### config.mk
export PLATFORM = ihp-sg13g2
export DESIGN_NAME = cpu_bus_seq
export DESIGN_NICKNAME = d
export VERILOG_FILES = /design/src/rtl/cpu_bus_seq.sv
export SDC_FILE = /design/constraint.sdc
export NUM_CORES = 1
export LEC_CHECK = 0
export ABC_CLOCK_PERIOD_IN_PS = 1600
export BUFFER_PORTS_ARGS = -buffer_cell sg13g2_buf_4
export CAP_MARGIN = 15
export CORE_UTILIZATION = 50
export DETAILED_ROUTE_END_ITERATION = 6
export GPL_TIMING_DRIVEN = 0
export PLACE_DENSITY_LB_ADDON = 0.08
export SKIP_CTS_REPAIR_TIMING = 1
export SLEW_MARGIN = 15
export SYNTH_ARGS = -nofsm -noshare
export SYNTH_HDL_FRONTEND = slang
export SYNTH_SLANG_ARGS = --single-unit
### constraint.sdc
create_clock -name clk -period 1.6 [get_ports clk]
set_input_delay 0.32 -clock clk [delete_from_list [all_inputs] [get_ports clk]]
set_output_delay 0.32 -clock clk [all_outputs]
set_load 0.05 [all_outputs]
### src/rtl/cpu_bus_seq.sv
// M-cycle bus sequencer: runs one bus op per T_PER_M T-states, stretching on mem_ready with timeout.
// Opcodes: 0 IDLE, 1 IF, 2 WRITE, 3 READ, 4 IF_CB; unlisted codes run as IDLE.
module cpu_bus_seq #(
   parameter int unsigned ADDR_W   = 16,
   parameter int unsigned DATA_W   = 8,
   parameter int unsigned T_PER_M  = 4,
   parameter int unsigned MAX_WAIT = 15
) (
   input  logic                       clk,
   input  logic                       rst,
   input  logic                       req_valid,
   output logic                       req_ready,
   input  logic [2:0]                 req_op,
   input  logic [ADDR_W-1:0]          req_addr,
   input  logic [DATA_W-1:0]          req_wdata,
   output logic                       rsp_valid,
   output logic [DATA_W-1:0]          rsp_rdata,
   output logic [2:0]                 rsp_op,
   output logic                       rsp_timeout,
   output logic [ADDR_W-1:0]          mem_addr,
   output logic [DATA_W-1:0]          mem_wdata,
   output logic                       mem_rd,
   output logic                       mem_wr,
   input  logic [DATA_W-1:0]          mem_rdata,
   input  logic                       mem_ready,
   output logic [$clog2(T_PER_M)-1:0] t_state,
   output logic                       m_start
);

   localparam int unsigned TW = $clog2(T_PER_M);
   localparam int unsigned WW = $clog2(MAX_WAIT + 1);
   localparam logic [TW-1:0] T_LAST = TW'(T_PER_M - 1);
   localparam logic [TW-1:0] T_DEC  = TW'(T_PER_M - 2);
   localparam logic [WW-1:0] W_LIM  = WW'(MAX_WAIT - 1);

   localparam logic [2:0] OP_IF    = 3'd1;
   localparam logic [2:0] OP_WRITE = 3'd2;
   localparam logic [2:0] OP_READ  = 3'd3;
   localparam logic [2:0] OP_IF_CB = 3'd4;

   typedef enum logic [2:0] {S_IDLE, S_ADDR, S_STRB, S_WAIT, S_LAST} state_t;

   state_t            state_q, state_d;
   logic [TW-1:0]     t_q, t_d;
   logic [WW-1:0]     wait_q;
   logic [2:0]        op_q;
   logic [ADDR_W-1:0] mem_addr_q;
   logic [DATA_W-1:0] mem_wdata_q;
   logic              mem_rd_q, mem_wr_q;
   logic              rsp_valid_q, rsp_timeout_q;
   logic [DATA_W-1:0] rsp_rdata_q;
   logic [2:0]        rsp_op_q;
   logic              m_start_q;
   logic              accept, is_rd, is_wr, done, timeout;

   always_comb begin
      req_ready = (t_q == T_LAST) && ((state_q == S_IDLE) || (state_q == S_LAST));
      accept    = req_valid && req_ready;
      is_rd     = (op_q == OP_IF) || (op_q == OP_READ) || (op_q == OP_IF_CB);
      is_wr     = (op_q == OP_WRITE);
      timeout   = (state_q == S_WAIT) && !mem_ready && (wait_q == W_LIM);
      state_d   = state_q;
      case (state_q)
         S_IDLE:  if (accept) state_d = S_ADDR;
         S_ADDR:  state_d = S_STRB;
         // Only ops that drive a strobe may be stretched.
         S_STRB:  if (t_q == T_DEC)
                     state_d = (mem_ready || !(is_rd || is_wr)) ? S_LAST : S_WAIT;
         S_WAIT:  if (mem_ready || (wait_q == W_LIM)) state_d = S_LAST;
         S_LAST:  state_d = accept ? S_ADDR : S_IDLE;
         default: state_d = S_IDLE;
      endcase
      done = ((state_q == S_STRB) || (state_q == S_WAIT)) && (state_d == S_LAST);
      if (state_d == S_WAIT)
         t_d = t_q;
      else
         t_d = (t_q == T_LAST) ? '0 : t_q + TW'(1);
   end

   always_ff @(posedge clk or posedge rst) begin
      if (rst) begin
         state_q       <= S_IDLE;
         t_q           <= '0;
         wait_q        <= '0;
         op_q          <= '0;
         mem_addr_q    <= '0;
         mem_wdata_q   <= '0;
         mem_rd_q      <= 1'b0;
         mem_wr_q      <= 1'b0;
         rsp_valid_q   <= 1'b0;
         rsp_timeout_q <= 1'b0;
         rsp_rdata_q   <= '0;
         rsp_op_q      <= '0;
         m_start_q     <= 1'b0;
      end else begin
         state_q       <= state_d;
         t_q           <= t_d;
         m_start_q     <= (t_d == '0) && (state_d != S_WAIT);
         wait_q        <= ((state_q == S_WAIT) && (state_d == S_WAIT)) ? wait_q + WW'(1) : '0;
         mem_rd_q      <= ((state_d == S_STRB) || (state_d == S_WAIT)) && is_rd;
         mem_wr_q      <= ((state_d == S_STRB) || (state_d == S_WAIT)) && is_wr;
         rsp_valid_q   <= done;
         rsp_timeout_q <= done && timeout;
         if (accept) begin
            op_q        <= req_op;
            mem_addr_q  <= req_addr;
            mem_wdata_q <= req_wdata;
         end
         if (done) begin
            rsp_op_q <= op_q;
            if (timeout)
               rsp_rdata_q <= '1;
            else if (is_rd)
               rsp_rdata_q <= mem_rdata;
            else
               rsp_rdata_q <= '0;
         end
      end
   end

   assign rsp_valid   = rsp_valid_q;
   assign rsp_rdata   = rsp_rdata_q;
   assign rsp_op      = rsp_op_q;
   assign rsp_timeout = rsp_timeout_q;
   assign mem_addr    = mem_addr_q;
   assign mem_wdata   = mem_wdata_q;
   assign mem_rd      = mem_rd_q;
   assign mem_wr      = mem_wr_q;
   assign t_state     = t_q;
   assign m_start     = m_start_q;

endmodule

### Word level (Yosys, flattened, before mapping)

Cells that the tools add are included.

* add/sub/neg operators: 2
* eq/ne operators: 15
* multiplexer cells: 11
* reduce and logical (&&, ||, !) cells: 22

Operators with widths (number)
* $eq A3 B2 Y1 const B: 6
* $mux W8: 2
* $pmux W3 S5: 1
* $mux W3: 4
* $logic_and A1 B1 Y1: 10
* $eq A3 B3 Y1 const B: 3
* $logic_or A1 B1 Y1: 8
* $eq A3 B1 Y1 const B: 2
* $add A4 B1 Y4 const B: 1
* $eq A2 B2 Y1 const B: 2
* $eq A4 B4 Y1 const B: 1
* $mux W2: 2
* $mux W4: 1
* $logic_not A3 Y1: 1
* $ne A3 B2 Y1 const B: 1
* $add A2 B1 Y2 const B: 1
* $logic_not A1 Y1: 2
* $logic_not A2 Y1: 1
* $mux W1: 1

* bits in registers: 52
* output and inout bits: 43

### Longest topological paths before layout

Gate-level depths: netlist (run 1).

* word-level depth: 13
* depth in mapped cells: 6
* depth with buffers taken out: 4

### Least setup slack after synthesis (run 1)

No wires, ideal clock.

* kind: reg2reg
* from: reg t_q[1] (netlist: t_state[1])
* to: reg mem_addr_q[10] (netlist: mem_addr[10])
* setup time: 121 ps
* data arrival time: 1376 ps
* required time: 1479 ps
* path slack: 103 ps
* cell stages (with the launch flop): 7
* buffers on the path: 2
* clock period less this slack: 1497 ps
* path through: dfrbpq_1 > inv_1 > nor4_2 > nand2_1 > buf_4 > buf_8 > mux2_1

* longest elaborated chain between the ends: 3

RTL lines
* start, declared: RTL line 44 `logic [TW-1:0] t_q, t_d;`
* start signal, assigned: RTL line 97 `t_q <= t_d;`
* $eq A2 B2 Y1: RTL line 57 `req_ready = (t_q == T_LAST) && ((state_q == S_IDLE) || (state_q == S_LAST));`
* $logic_and A1 B1 Y1: RTL line 57
* net req_ready: RTL line 12 `output logic req_ready,`
* $logic_and A1 B1 Y1: RTL line 58 `accept = req_valid && req_ready;`
* end signal, assigned: RTL line 106 `mem_addr_q <= req_addr;`
* end, declared: RTL line 47 `logic [ADDR_W-1:0] mem_addr_q;`

The timed path passes the listed nets, and every way through them passes these cells.
A chain may end at the register's enable or synchronous reset.

### Final worst setup path (run 1)

* from: reg t_q[1] (netlist: t_state[1])
* to: reg mem_addr_q[5] (netlist: mem_addr[5])

* longest elaborated chain between the ends: 3

RTL lines (RTL line)
* $eq A2 B2 Y1: 57
* $logic_and A1 B1 Y1: 57
* $logic_and A1 B1 Y1: 58

No other way between the ends.

==> flow_summary.yaml, run 1 <==
yosys:
  ys_top_cells_by_area: "sg13g2_dfrbpq_1 (63%), sg13g2_mux2_1 (18%), sg13g2_a21o_1 (2.9%), sg13g2_buf_8 (1.8%), sg13g2_nor2_1 (1.6%)"
  post-synth-top-area-cell: "sg13g2_dfrbpq_1"
  synthesis.yosys.warnings: 1
  ys_seq_elements: 51
  syn_area_um2: 3990
  syn-instance-count: 162
  ys_types: 26
  yosys.area.top_type_share: 0.626
  synth.avg_cell_area_um2: 24.6
  syn_nets: 201
  yosysSeqAreaShare: 0.626
cells_and_area:
  fillCellCount: 350
  finish.utilization: 0.704
  nNetsFinal: 308
  areaGrowthSynthToFinish_pct: 36.2
  final_cell_mix: "sg13g2_buf_4 (91), sg13g2_dfrbpq_1 (51), sg13g2_mux2_1 (40), sg13g2_buf_1 (15), sg13g2_inv_1 (12)"
  layout.cells.most_common: "sg13g2_buf_4"
  drive_gt1_frac: 0.379
  antenna-diode-count: 0
  instances_no_fill: 272
routing:
  routed_wl_um: 7930
  route.antenna.remaining_nets: 0
  drtPass1Iterations: 4
  detail_route.drc_violations: 0
  first_iter_violations: 106
  routed_wire_length_per_instance_um: 29.1
  route.vias.total: 1567
  via_to_cell_ratio: 5.76
sta:
  worst_slew_margin_rel: 0.901
  final.min_clock_period_ns: 1.42
  timing.final.setup_violations: 0
  setup_ws_ns: 0.180
  setup_repair_after_global_routing_missed_its_margin: "no"
  final_hold_viol_count: 0
  number_of_max_fanout_violations_in_the_final_report: 0
  setup_tns_ns: 0
  maxClockFrequency_ghz: 0.704
  slew_viol_final: 0
  fin_crit_sh: 0.888
  tightest_slew_ns: 0.249
  fin_worst_skew_ns: 0.00427
clock_network:
  cts.sinks: 51
  tritoncts_clock_tree: "built"
  cts-root-to-sink-buffers: 2
  ctsRootBufferMaster: "sg13g2_buf_4"
  clk_transition_reported_paths_ns: 0.05
  clock_insertion_delay_at_the_later_pin_of_the_skew_report_ns: 0.23
  number_of_levels_in_the_clock_h_tree: 3
  tritoncts.num_buffers: 9
floorplanning:
  die_span_in_x_um: 124
  die_height_um: 124
  initial_utilization: 0.517
  ioPinCount: 82
  die-area_um2: 15500
  row_count: 23
  nWellTaps: 0
  core_area_um2: 7720
pwr:
  leakage_power_total_nw: 188
  p_per_area_nw_per_um2: 1030
  peakVddDrop_uv: 11800
global_routing:
  grt_overflow: 0
  first_pass_grt_wire_length_um: 12400
  global_route.usage.total: 0.0740
  grt_pass1_vias: 1733
  grt_antenna_before_repair: 0
  grt_max_degree: 9
worst_setup_path:
  crit_fanout: 8
  worstReg2RegStart: "t_state[1]"
  critical_path.cell_chain: "inv_1 -> nor4_2 -> nand2_1 -> buf_4 -> buf_2 -> buf_8 -> buf_1 -> mux2_1"
  worstSetupPathType: "reg -> reg"
  crit_path_end_kind: "register"
  cp-start-kind: "register"
  critical_path_arrival_ns: 1.54
  r2r_setup_slack_ns: 0.18
  critical_path.slowest_cell: "sg13g2_dfrbpq_1"
  critPathMaxStageDelay_ns: 0.24
  cp-startpoint: "t_state[1]"
  r2r.worst_path.cells: 8
  critPathRequiredTime_ns: 1.72
min_path:
  hold_path.startpoint: "req_addr[11]"
  min_delay_path_depth: 2
  worstHoldPathType: "in -> reg"
run_status:
  status: "completed"
placement:
  gpl.final_weighted_congestion: 0.525
  numPlacedInstances: 258
  dpl_worst_slack_ns: 0.101
  numPortBuffers: 81
  dp_hpwl_um: 6460
job:
  drv.max_cap_violation_count: 0
[cell families after synthesis]
kind of cell | after synthesis | synth area share
muxes | 40 | 0.182
AOI/OAI and AO/OA | 23 | 0.0618
buffers and inverters | 12 | 0.0327
DFF | 51 | 0.626
xor gates and xnor gates | 3 | 0.0109
and+or+nand+nor | 33 | 0.0868
[per-stage QoR]
stage	area, um2	power [mW]	hold WS [ns]
CTS	5430	5.61	0.270
detailed placement	5280	5.14	0.301
global route	5440	5.81	0.257
finish	5440	5.57	0.274
global placement	5170	5.05	0.281
floorplan	3990	4.25	0.282
[synth_stat cells]
| cell | count |
|---|---|
| sg13g2_and2_1 | 1 |
| sg13g2_dfrbpq_1 | 51 |
| sg13g2_nand2b_2 | 2 |
| sg13g2_nand2b_1 | 4 |
| sg13g2_o21ai_1 | 6 |
| sg13g2_or3_1 | 1 |
| sg13g2_buf_4 | 1 |
| sg13g2_xor2_1 | 2 |
| sg13g2_nor2_1 | 9 |
| sg13g2_or2_2 | 2 |
| sg13g2_mux2_1 | 40 |
| sg13g2_nand3_1 | 2 |
| sg13g2_buf_1 | 1 |
| sg13g2_a21o_1 | 9 |
| sg13g2_xnor2_1 | 1 |
| sg13g2_and3_1 | 1 |
| sg13g2_a22oi_1 | 3 |
| sg13g2_nor2b_1 | 2 |
| sg13g2_a21oi_1 | 5 |
| sg13g2_inv_1 | 7 |
| sg13g2_nand4_1 | 1 |
| sg13g2_or2_1 | 1 |
| sg13g2_nor4_2 | 3 |
| sg13g2_nand2_1 | 3 |
| sg13g2_or4_2 | 1 |
| sg13g2_buf_8 | 3 |
[routing by layer]
metal	GRT usage	routed length, um
Metal5	0	0
Metal4	0	102
Metal3	0.105	3290
Metal2	0.204	4540
[report_power, final]
part           internal [mW]  total (mW)  switching [mW]
sequential              2.50        2.75           0.253
clock                  0.217       0.488           0.271
combinational           1.04        2.33            1.29
total                   3.76        5.57            1.82
[area by class of cell]
cell class | count | area [um2] | area share
flip-flops and latches | 51 | 2500 | 0.460
multi-input cells | 99 | 1360 | 0.251
repair buffers | 96 | 1290 | 0.237
clock buffers | 9 | 131 | 0.0240
plain buffers | 5 | 92.5 | 0.0170
inverters | 7 | 38.1 | 0.00701
clock inverters | 5 | 27.2 | 0.00501
[state kept, by name, summed over array words and instances, names as in the netlist]
name,flops
mem_wdata,8
rsp_op,3
state_q,2
mem_rd,1
mem_wr,1
wait_q,4
m_start,1
t_state,2
rsp_timeout,1
mem_addr,16
op_q,3
rsp_rdata,8
rsp_valid,1
[critical path, delay by kind of cell, from the launching register on]
family,cells,cell delay [ns]
buffers and inverters,5,0.62
DFF,1,0.24
muxes,1,0.17
and+or+nand+nor,2,0.26
[path summary, 6_finish.rpt]
kind,endpoint
min in group asynchronous,wait_q[2]
max in group asynchronous,t_state[1]
worst min-delay path,mem_addr[11]
worst min register to register,state_q[1]
worst max-delay path,mem_addr[5]
worst max register to register,mem_addr[5]
(Power assumes the default switching activity.)
==> run 2, diff against run 1 <==
CELL_PAD_IN_SITES_DETAIL_PLACEMENT = 0   (was not set)
CELL_PAD_IN_SITES_GLOBAL_PLACEMENT = 1   (was not set)
CORE_UTILIZATION = 41   (was 50)
SKIP_CTS_REPAIR_TIMING = not set   (was 1)
==> run 2 against run 1 <==
Critical path depth is the same. First-iteration DRC count shrank 15%. Final cell count grew 0.37%. Clock skew grew 0.00054 ns. Count of clock-buffer cells in the layout is the same. Hold slack lost 0.0013 ns. Sequential power is essentially flat. Sequential cell count is the same. Clock power is essentially flat. Sequential share of layout area shrank 0.061 points. Combinational power is essentially flat. Core utilization shrank 12 points. Critical path type unchanged. Critical endpoint is now mem_wdata[3].
==> flow_summary.yaml, run 2 (synthesized netlist as in run 1, its figures left out) <==
pwr:
  power_mw: 5.55
  p_per_area_nw_per_um2: 1020
  peakVddDrop_uv: 9140
  leakage_power_total_nw: 281
sta:
  worst_slew_margin_rel: 0.901
  timing.final.setup_violations: 0
  fin_crit_sh: 0.883
  final_hold_viol_count: 0
  fin_worst_skew_ns: 0.00480
  maxClockFrequency_ghz: 0.707
  final.min_clock_period_ns: 1.41
  number_of_max_fanout_violations_in_the_final_report: 0
  setup_repair_after_global_routing_missed_its_margin: "no"
  setup_tns_ns: 0
  hold_slack_ns: 0.273
  slew_viol_final: 0
  tightest_slew_ns: 0.249
global_routing:
  grt_max_degree: 9
  grt_overflow: 0
  grt_antenna_before_repair: 0
  first_pass_grt_wire_length_um: 12000
  grt_pass1_vias: 1717
  global_route.usage.total: 0.0617
routing:
  drtPass1Iterations: 4
  first_iter_violations: 90
  route.layer.metal2.wl_um: 4230
  dr_wl_metal3_um: 3410
  routed_wire_length_per_instance_um: 28.0
  route.vias.total: 1494
  detailroute.wirelength.metal4_um: 4
  via_to_cell_ratio: 5.47
  routed_wl_um: 7650
  route.antenna.remaining_nets: 0
  detail_route.drc_violations: 0
clock_network:
  clk_transition_reported_paths_ns: 0.05
  number_of_levels_in_the_clock_h_tree: 3
  tritoncts.num_buffers: 9
  cts-root-to-sink-buffers: 2
  ctsRootBufferMaster: "sg13g2_buf_4"
  cts.sinks: 51
  tritoncts_clock_tree: "built"
  clock_insertion_delay_at_the_later_pin_of_the_skew_report_ns: 0.23
  ctsHoldBuffers: 0
floorplanning:
  die_span_in_x_um: 134
  initial_utilization: 0.429
  die-area_um2: 17900
  core_area_um2: 9300
  ioPinCount: 82
  nWellTaps: 0
  row_count: 25
  die_height_um: 134
placement:
  gpl.final_weighted_congestion: 0.524
  dp_hpwl_um: 6150
  numPortBuffers: 81
worst_setup_path:
  critPathRequiredTime_ns: 1.71
  r2r.worst_path.cells: 8
  crit_fanout: 8
  critical_path.slowest_cell: "sg13g2_dfrbpq_1"
  critPathMaxStageDelay_ns: 0.24
  critical_path.cell_chain: "inv_1 -> nor4_2 -> nand2_1 -> buf_4 -> buf_2 -> buf_8 -> buf_1 -> mux2_1"
  critical_path_arrival_ns: 1.53
  worstSetupPathType: "reg -> reg"
  cp-start-kind: "register"
  crit_path_end_kind: "register"
cells_and_area:
  drive_gt1_frac: 0.377
  fillCellCount: 498
  antenna-diode-count: 0
  areaGrowthSynthToFinish_pct: 36.4
  largest_register_ff_count: 16
  ff_latch_area_um2: 2500
  nNetsFinal: 309
  final_cell_mix: "sg13g2_buf_4 (91), sg13g2_dfrbpq_1 (51), sg13g2_mux2_1 (40), sg13g2_buf_1 (16), sg13g2_inv_1 (12)"
  layout.cells.most_common: "sg13g2_buf_4"
  multi_input_area_um2: 1360
run_status:
  status: "completed"
min_path:
  worstHoldPathType: "in -> reg"
  min_delay_path_depth: 2
job:
  drv.max_cap_violation_count: 0
## run 2: cell count changes in the layout (fill, tap and decap cells not counted)
cell,before,now
sg13g2_buf_1,15,16
## run 2: timing repair
action	4_1_cts	5_1_grt
resized for setup	0	1
setup endpoints to repair	0	15
setup buffers	0	0
## run 2: final timing paths
path | from | endpoint | slack (ns)
min reg2reg | rsp_valid | state_q[1] | 0.30
min | req_addr[8] | mem_addr[8] | 0.27
max in group asynchronous | rst | mem_addr[15] | 0.87
min in group asynchronous | rst | mem_addr[3] | 0.57
max reg2reg | t_state[1] | mem_wdata[3] | 0.19
max | t_state[1] | mem_wdata[3] | 0.19
## run 2: per-stage QoR
stage	area [um2]	cells	worst slack, ns	util
after floorplan	3990	162	0.103	-
after global placement	5170	243	-0.249	0.556
after global routing	5440	273	0.0586	0.585
final	5440	273	0.187	0.585
after detailed placement	5280	259	0.0772	0.568
after CTS	5440	273	0.0530	0.585
## run 2: where the power goes
group / internal (mW) / switching, mW
logic: 1.04 / 1.27
registers: 2.50 / 0.245
clock network: 0.217 / 0.274
## run 2: cell type report
class,count,area share
Sequential cell,51,0.459
Multi-Input combinational cell,99,0.250
Timing Repair Buffer,97,0.238
Clock buffer,9,0.0240
Buffer,5,0.0170
Inverter,7,0.00700
Clock inverter,5,0.00500
## run 2: worst max-delay path, delay by kind of cell (launching register included)
family / cells / cell delay, ns
and+or+nand+nor: 2 / 0.25
muxes: 1 / 0.18
buffers and inverters: 5 / 0.62
DFF: 1 / 0.24
## run 2: per-layer routing
metal / part of all wire / track usage
Metal2: 0.55 / 0.156
Metal3: 0.45 / 0.0975
Metal4: 0.00052 / 0
Metal5: 0 / 0
==> run 3, diff against run 2 <==
BUFFER_PORTS_ARGS = not set   (was -buffer_cell sg13g2_buf_4)
CORE_UTILIZATION = 30   (was 41)
DONT_BUFFER_PORTS = 1   (was not set)
SLEW_MARGIN = 20   (was 15)
==> run 3 against run 2 <==
Sequential cell count did not move. Clock skew hardly changed. Critical path depth unchanged. Clock power barely moved. Sequential power up 33%. Core utilization down 24 points. Die area rose by 27%. Maximum frequency shrank 8.2%. Design area is 18% lower. Combinational power fell by 58%. Via count decreased by 12%. Setup slack got worse by 0.13 ns. Largest cell class unchanged.
==> flow_summary.yaml, run 3 (synthesized netlist as in run 1, its figures left out) <==
worst_setup_path:
  critical_path.slowest_cell: "sg13g2_nor4_2"
  critPathMaxStageDelay_ns: 0.46
  critPathRequiredTime_ns: 1.71
  worstSetupPathType: "reg -> reg"
  critPathBufInv: 5
  critical_path.cell_chain: "inv_4 -> nor4_2 -> nand2_2 -> buf_8 -> buf_16 -> buf_16 -> buf_16 -> mux2_1"
  cp-start-kind: "register"
  crit_fanout: 8
  crit_family: "simple AND/OR/NAND/NOR gates"
  crit_path_end_kind: "register"
  worst_path_most_repeated_cell: "sg13g2_buf_16"
  critical_path_arrival_ns: 1.65
run_status:
  status: "completed"
placement:
  dp_hpwl_um: 6030
  gpl.final_weighted_congestion: 0.501
  dpl_worst_slack_ns: -0.310
  numPortBuffers: 0
routing:
  via_to_cell_ratio: 6.60
  first_iter_violations: 37
  routed_wl_um: 7680
  detail_route.drc_violations: 0
  drtPass1Iterations: 4
  route.vias.total: 1313
  routed_wire_length_per_instance_um: 38.6
  route.antenna.remaining_nets: 0
floorplanning:
  initial_utilization: 0.307
  nWellTaps: 0
  die_height_um: 150
  die_span_in_x_um: 150
  die-area_um2: 22600
  ioPinCount: 82
  row_count: 30
  core_area_um2: 13000
clock_network:
  clock_insertion_delay_at_the_later_pin_of_the_skew_report_ns: 0.23
  cts.sinks: 51
  ctsRootBufferMaster: "sg13g2_buf_4"
  tritoncts_clock_tree: "built"
  ctsHoldBuffers: 0
  cts-root-to-sink-buffers: 2
  tritoncts.num_buffers: 9
  number_of_levels_in_the_clock_h_tree: 3
  clk_transition_reported_paths_ns: 0.05
sta:
  maxClockFrequency_ghz: 0.649
  worst_slew_margin_rel: 0.778
  number_of_max_fanout_violations_in_the_final_report: 0
  fin_worst_skew_ns: 0.00437
  final_hold_viol_count: 0
  setup_repair_after_global_routing_missed_its_margin: "yes"
  slew_viol_final: 0
  fin_crit_sh: 0.962
  final.min_clock_period_ns: 1.54
  timing.final.setup_violations: 0
  setup_ws_ns: 0.0601
  tightest_slew_ns: 0.556
pwr:
  peakVddDrop_uv: 7450
  p_per_area_nw_per_um2: 1140
  leakage_power_total_nw: 558
  power_mw: 5.11
global_routing:
  grt_antenna_before_repair: 0
  global_route.usage.total: 0.0476
  grt_max_degree: 11
  first_pass_grt_wire_length_um: 11200
  grt_overflow: 0
  grt_pass1_vias: 1410
cells_and_area:
  drive_gt1_frac: 0.156
  layout.cells.most_common: "sg13g2_dfrbpq_1"
  final_cell_mix: "sg13g2_dfrbpq_1 (48), sg13g2_mux2_1 (40), sg13g2_buf_1 (20), sg13g2_inv_1 (10)"
  nNetsFinal: 235
  largest_register_ff_count: 16
  areaGrowthSynthToFinish_pct: 12.3
  fillCellCount: 816
  antenna-diode-count: 0
min_path:
  worstHoldPathType: "in -> reg"
job:
  drv.max_cap_violation_count: 0
==> run 3: cell types whose count changed in the layout (fill, tap and decap cells not counted), sizes merged <==
cell  delta
buf     -74
==> run 3: report_power, final <==
group	switching, mW	internal, mW
Clock	0.275	0.217
Sequential	1.13	2.51
Combinational	0.351	0.625
Total	1.76	3.35
==> run 3: path summary, 6_finish.rpt <==
path,slack (ns),cells after the start,start,end
max reg2reg,0.06,8,t_state[1],mem_addr[4]
min in group asynchronous,0.56,3,rst,rsp_op[2]
min,0.21,1,req_addr[1],mem_addr[1]
max,0.06,8,t_state[1],mem_addr[4]
max in group asynchronous,0.68,4,rst,mem_wdata[1]
min reg2reg,0.32,1,wait_q[0],wait_q[0]
==> run 3: timing repair <==
item | CTS | global route
setup buffers | 0 | 9
endpoints found under the setup margin | 28 | 24
pin swaps | 2 | 2
resized for setup | 8 | 17
==> run 3: layout make-up <==
class	count	area [um2]	area share
sequential	51	2500	0.558
buffer	4	99.8	0.0223
inverter	7	49.0	0.0109
timing repair buffer	24	307	0.0684
clock buffer	9	131	0.0291
clock inverter	5	27.2	0.00607
multi-input combinational	99	1370	0.305
==> run 3: per-stage QoR <==
step / utilization / cells / hold slack [ns] / instance area [um2] / setup TNS [ns]
finish: 0.345 / 199 / 0.211 / 4480 / 0
global route: 0.345 / 199 / 0.178 / 4480 / -0.197
CTS: 0.328 / 190 / 0.196 / 4270 / 0
detailed placement: 0.315 / 176 / 0.307 / 4090 / -6.22
global placement: 0.307 / 162 / 0.306 / 3990 / -9.03
floorplan: - / 162 / 0.282 / 3990 / 0
==> run 3: routing by layer <==
layer / GRT usage / vias up / wire (um)
Metal1: - / 686 / -
Metal2: 0.116 / 620 / 4150
Metal3: 0.0780 / 7 / 3500
Metal4: 0 / 0 / 23
Metal5: 0 / - / 0
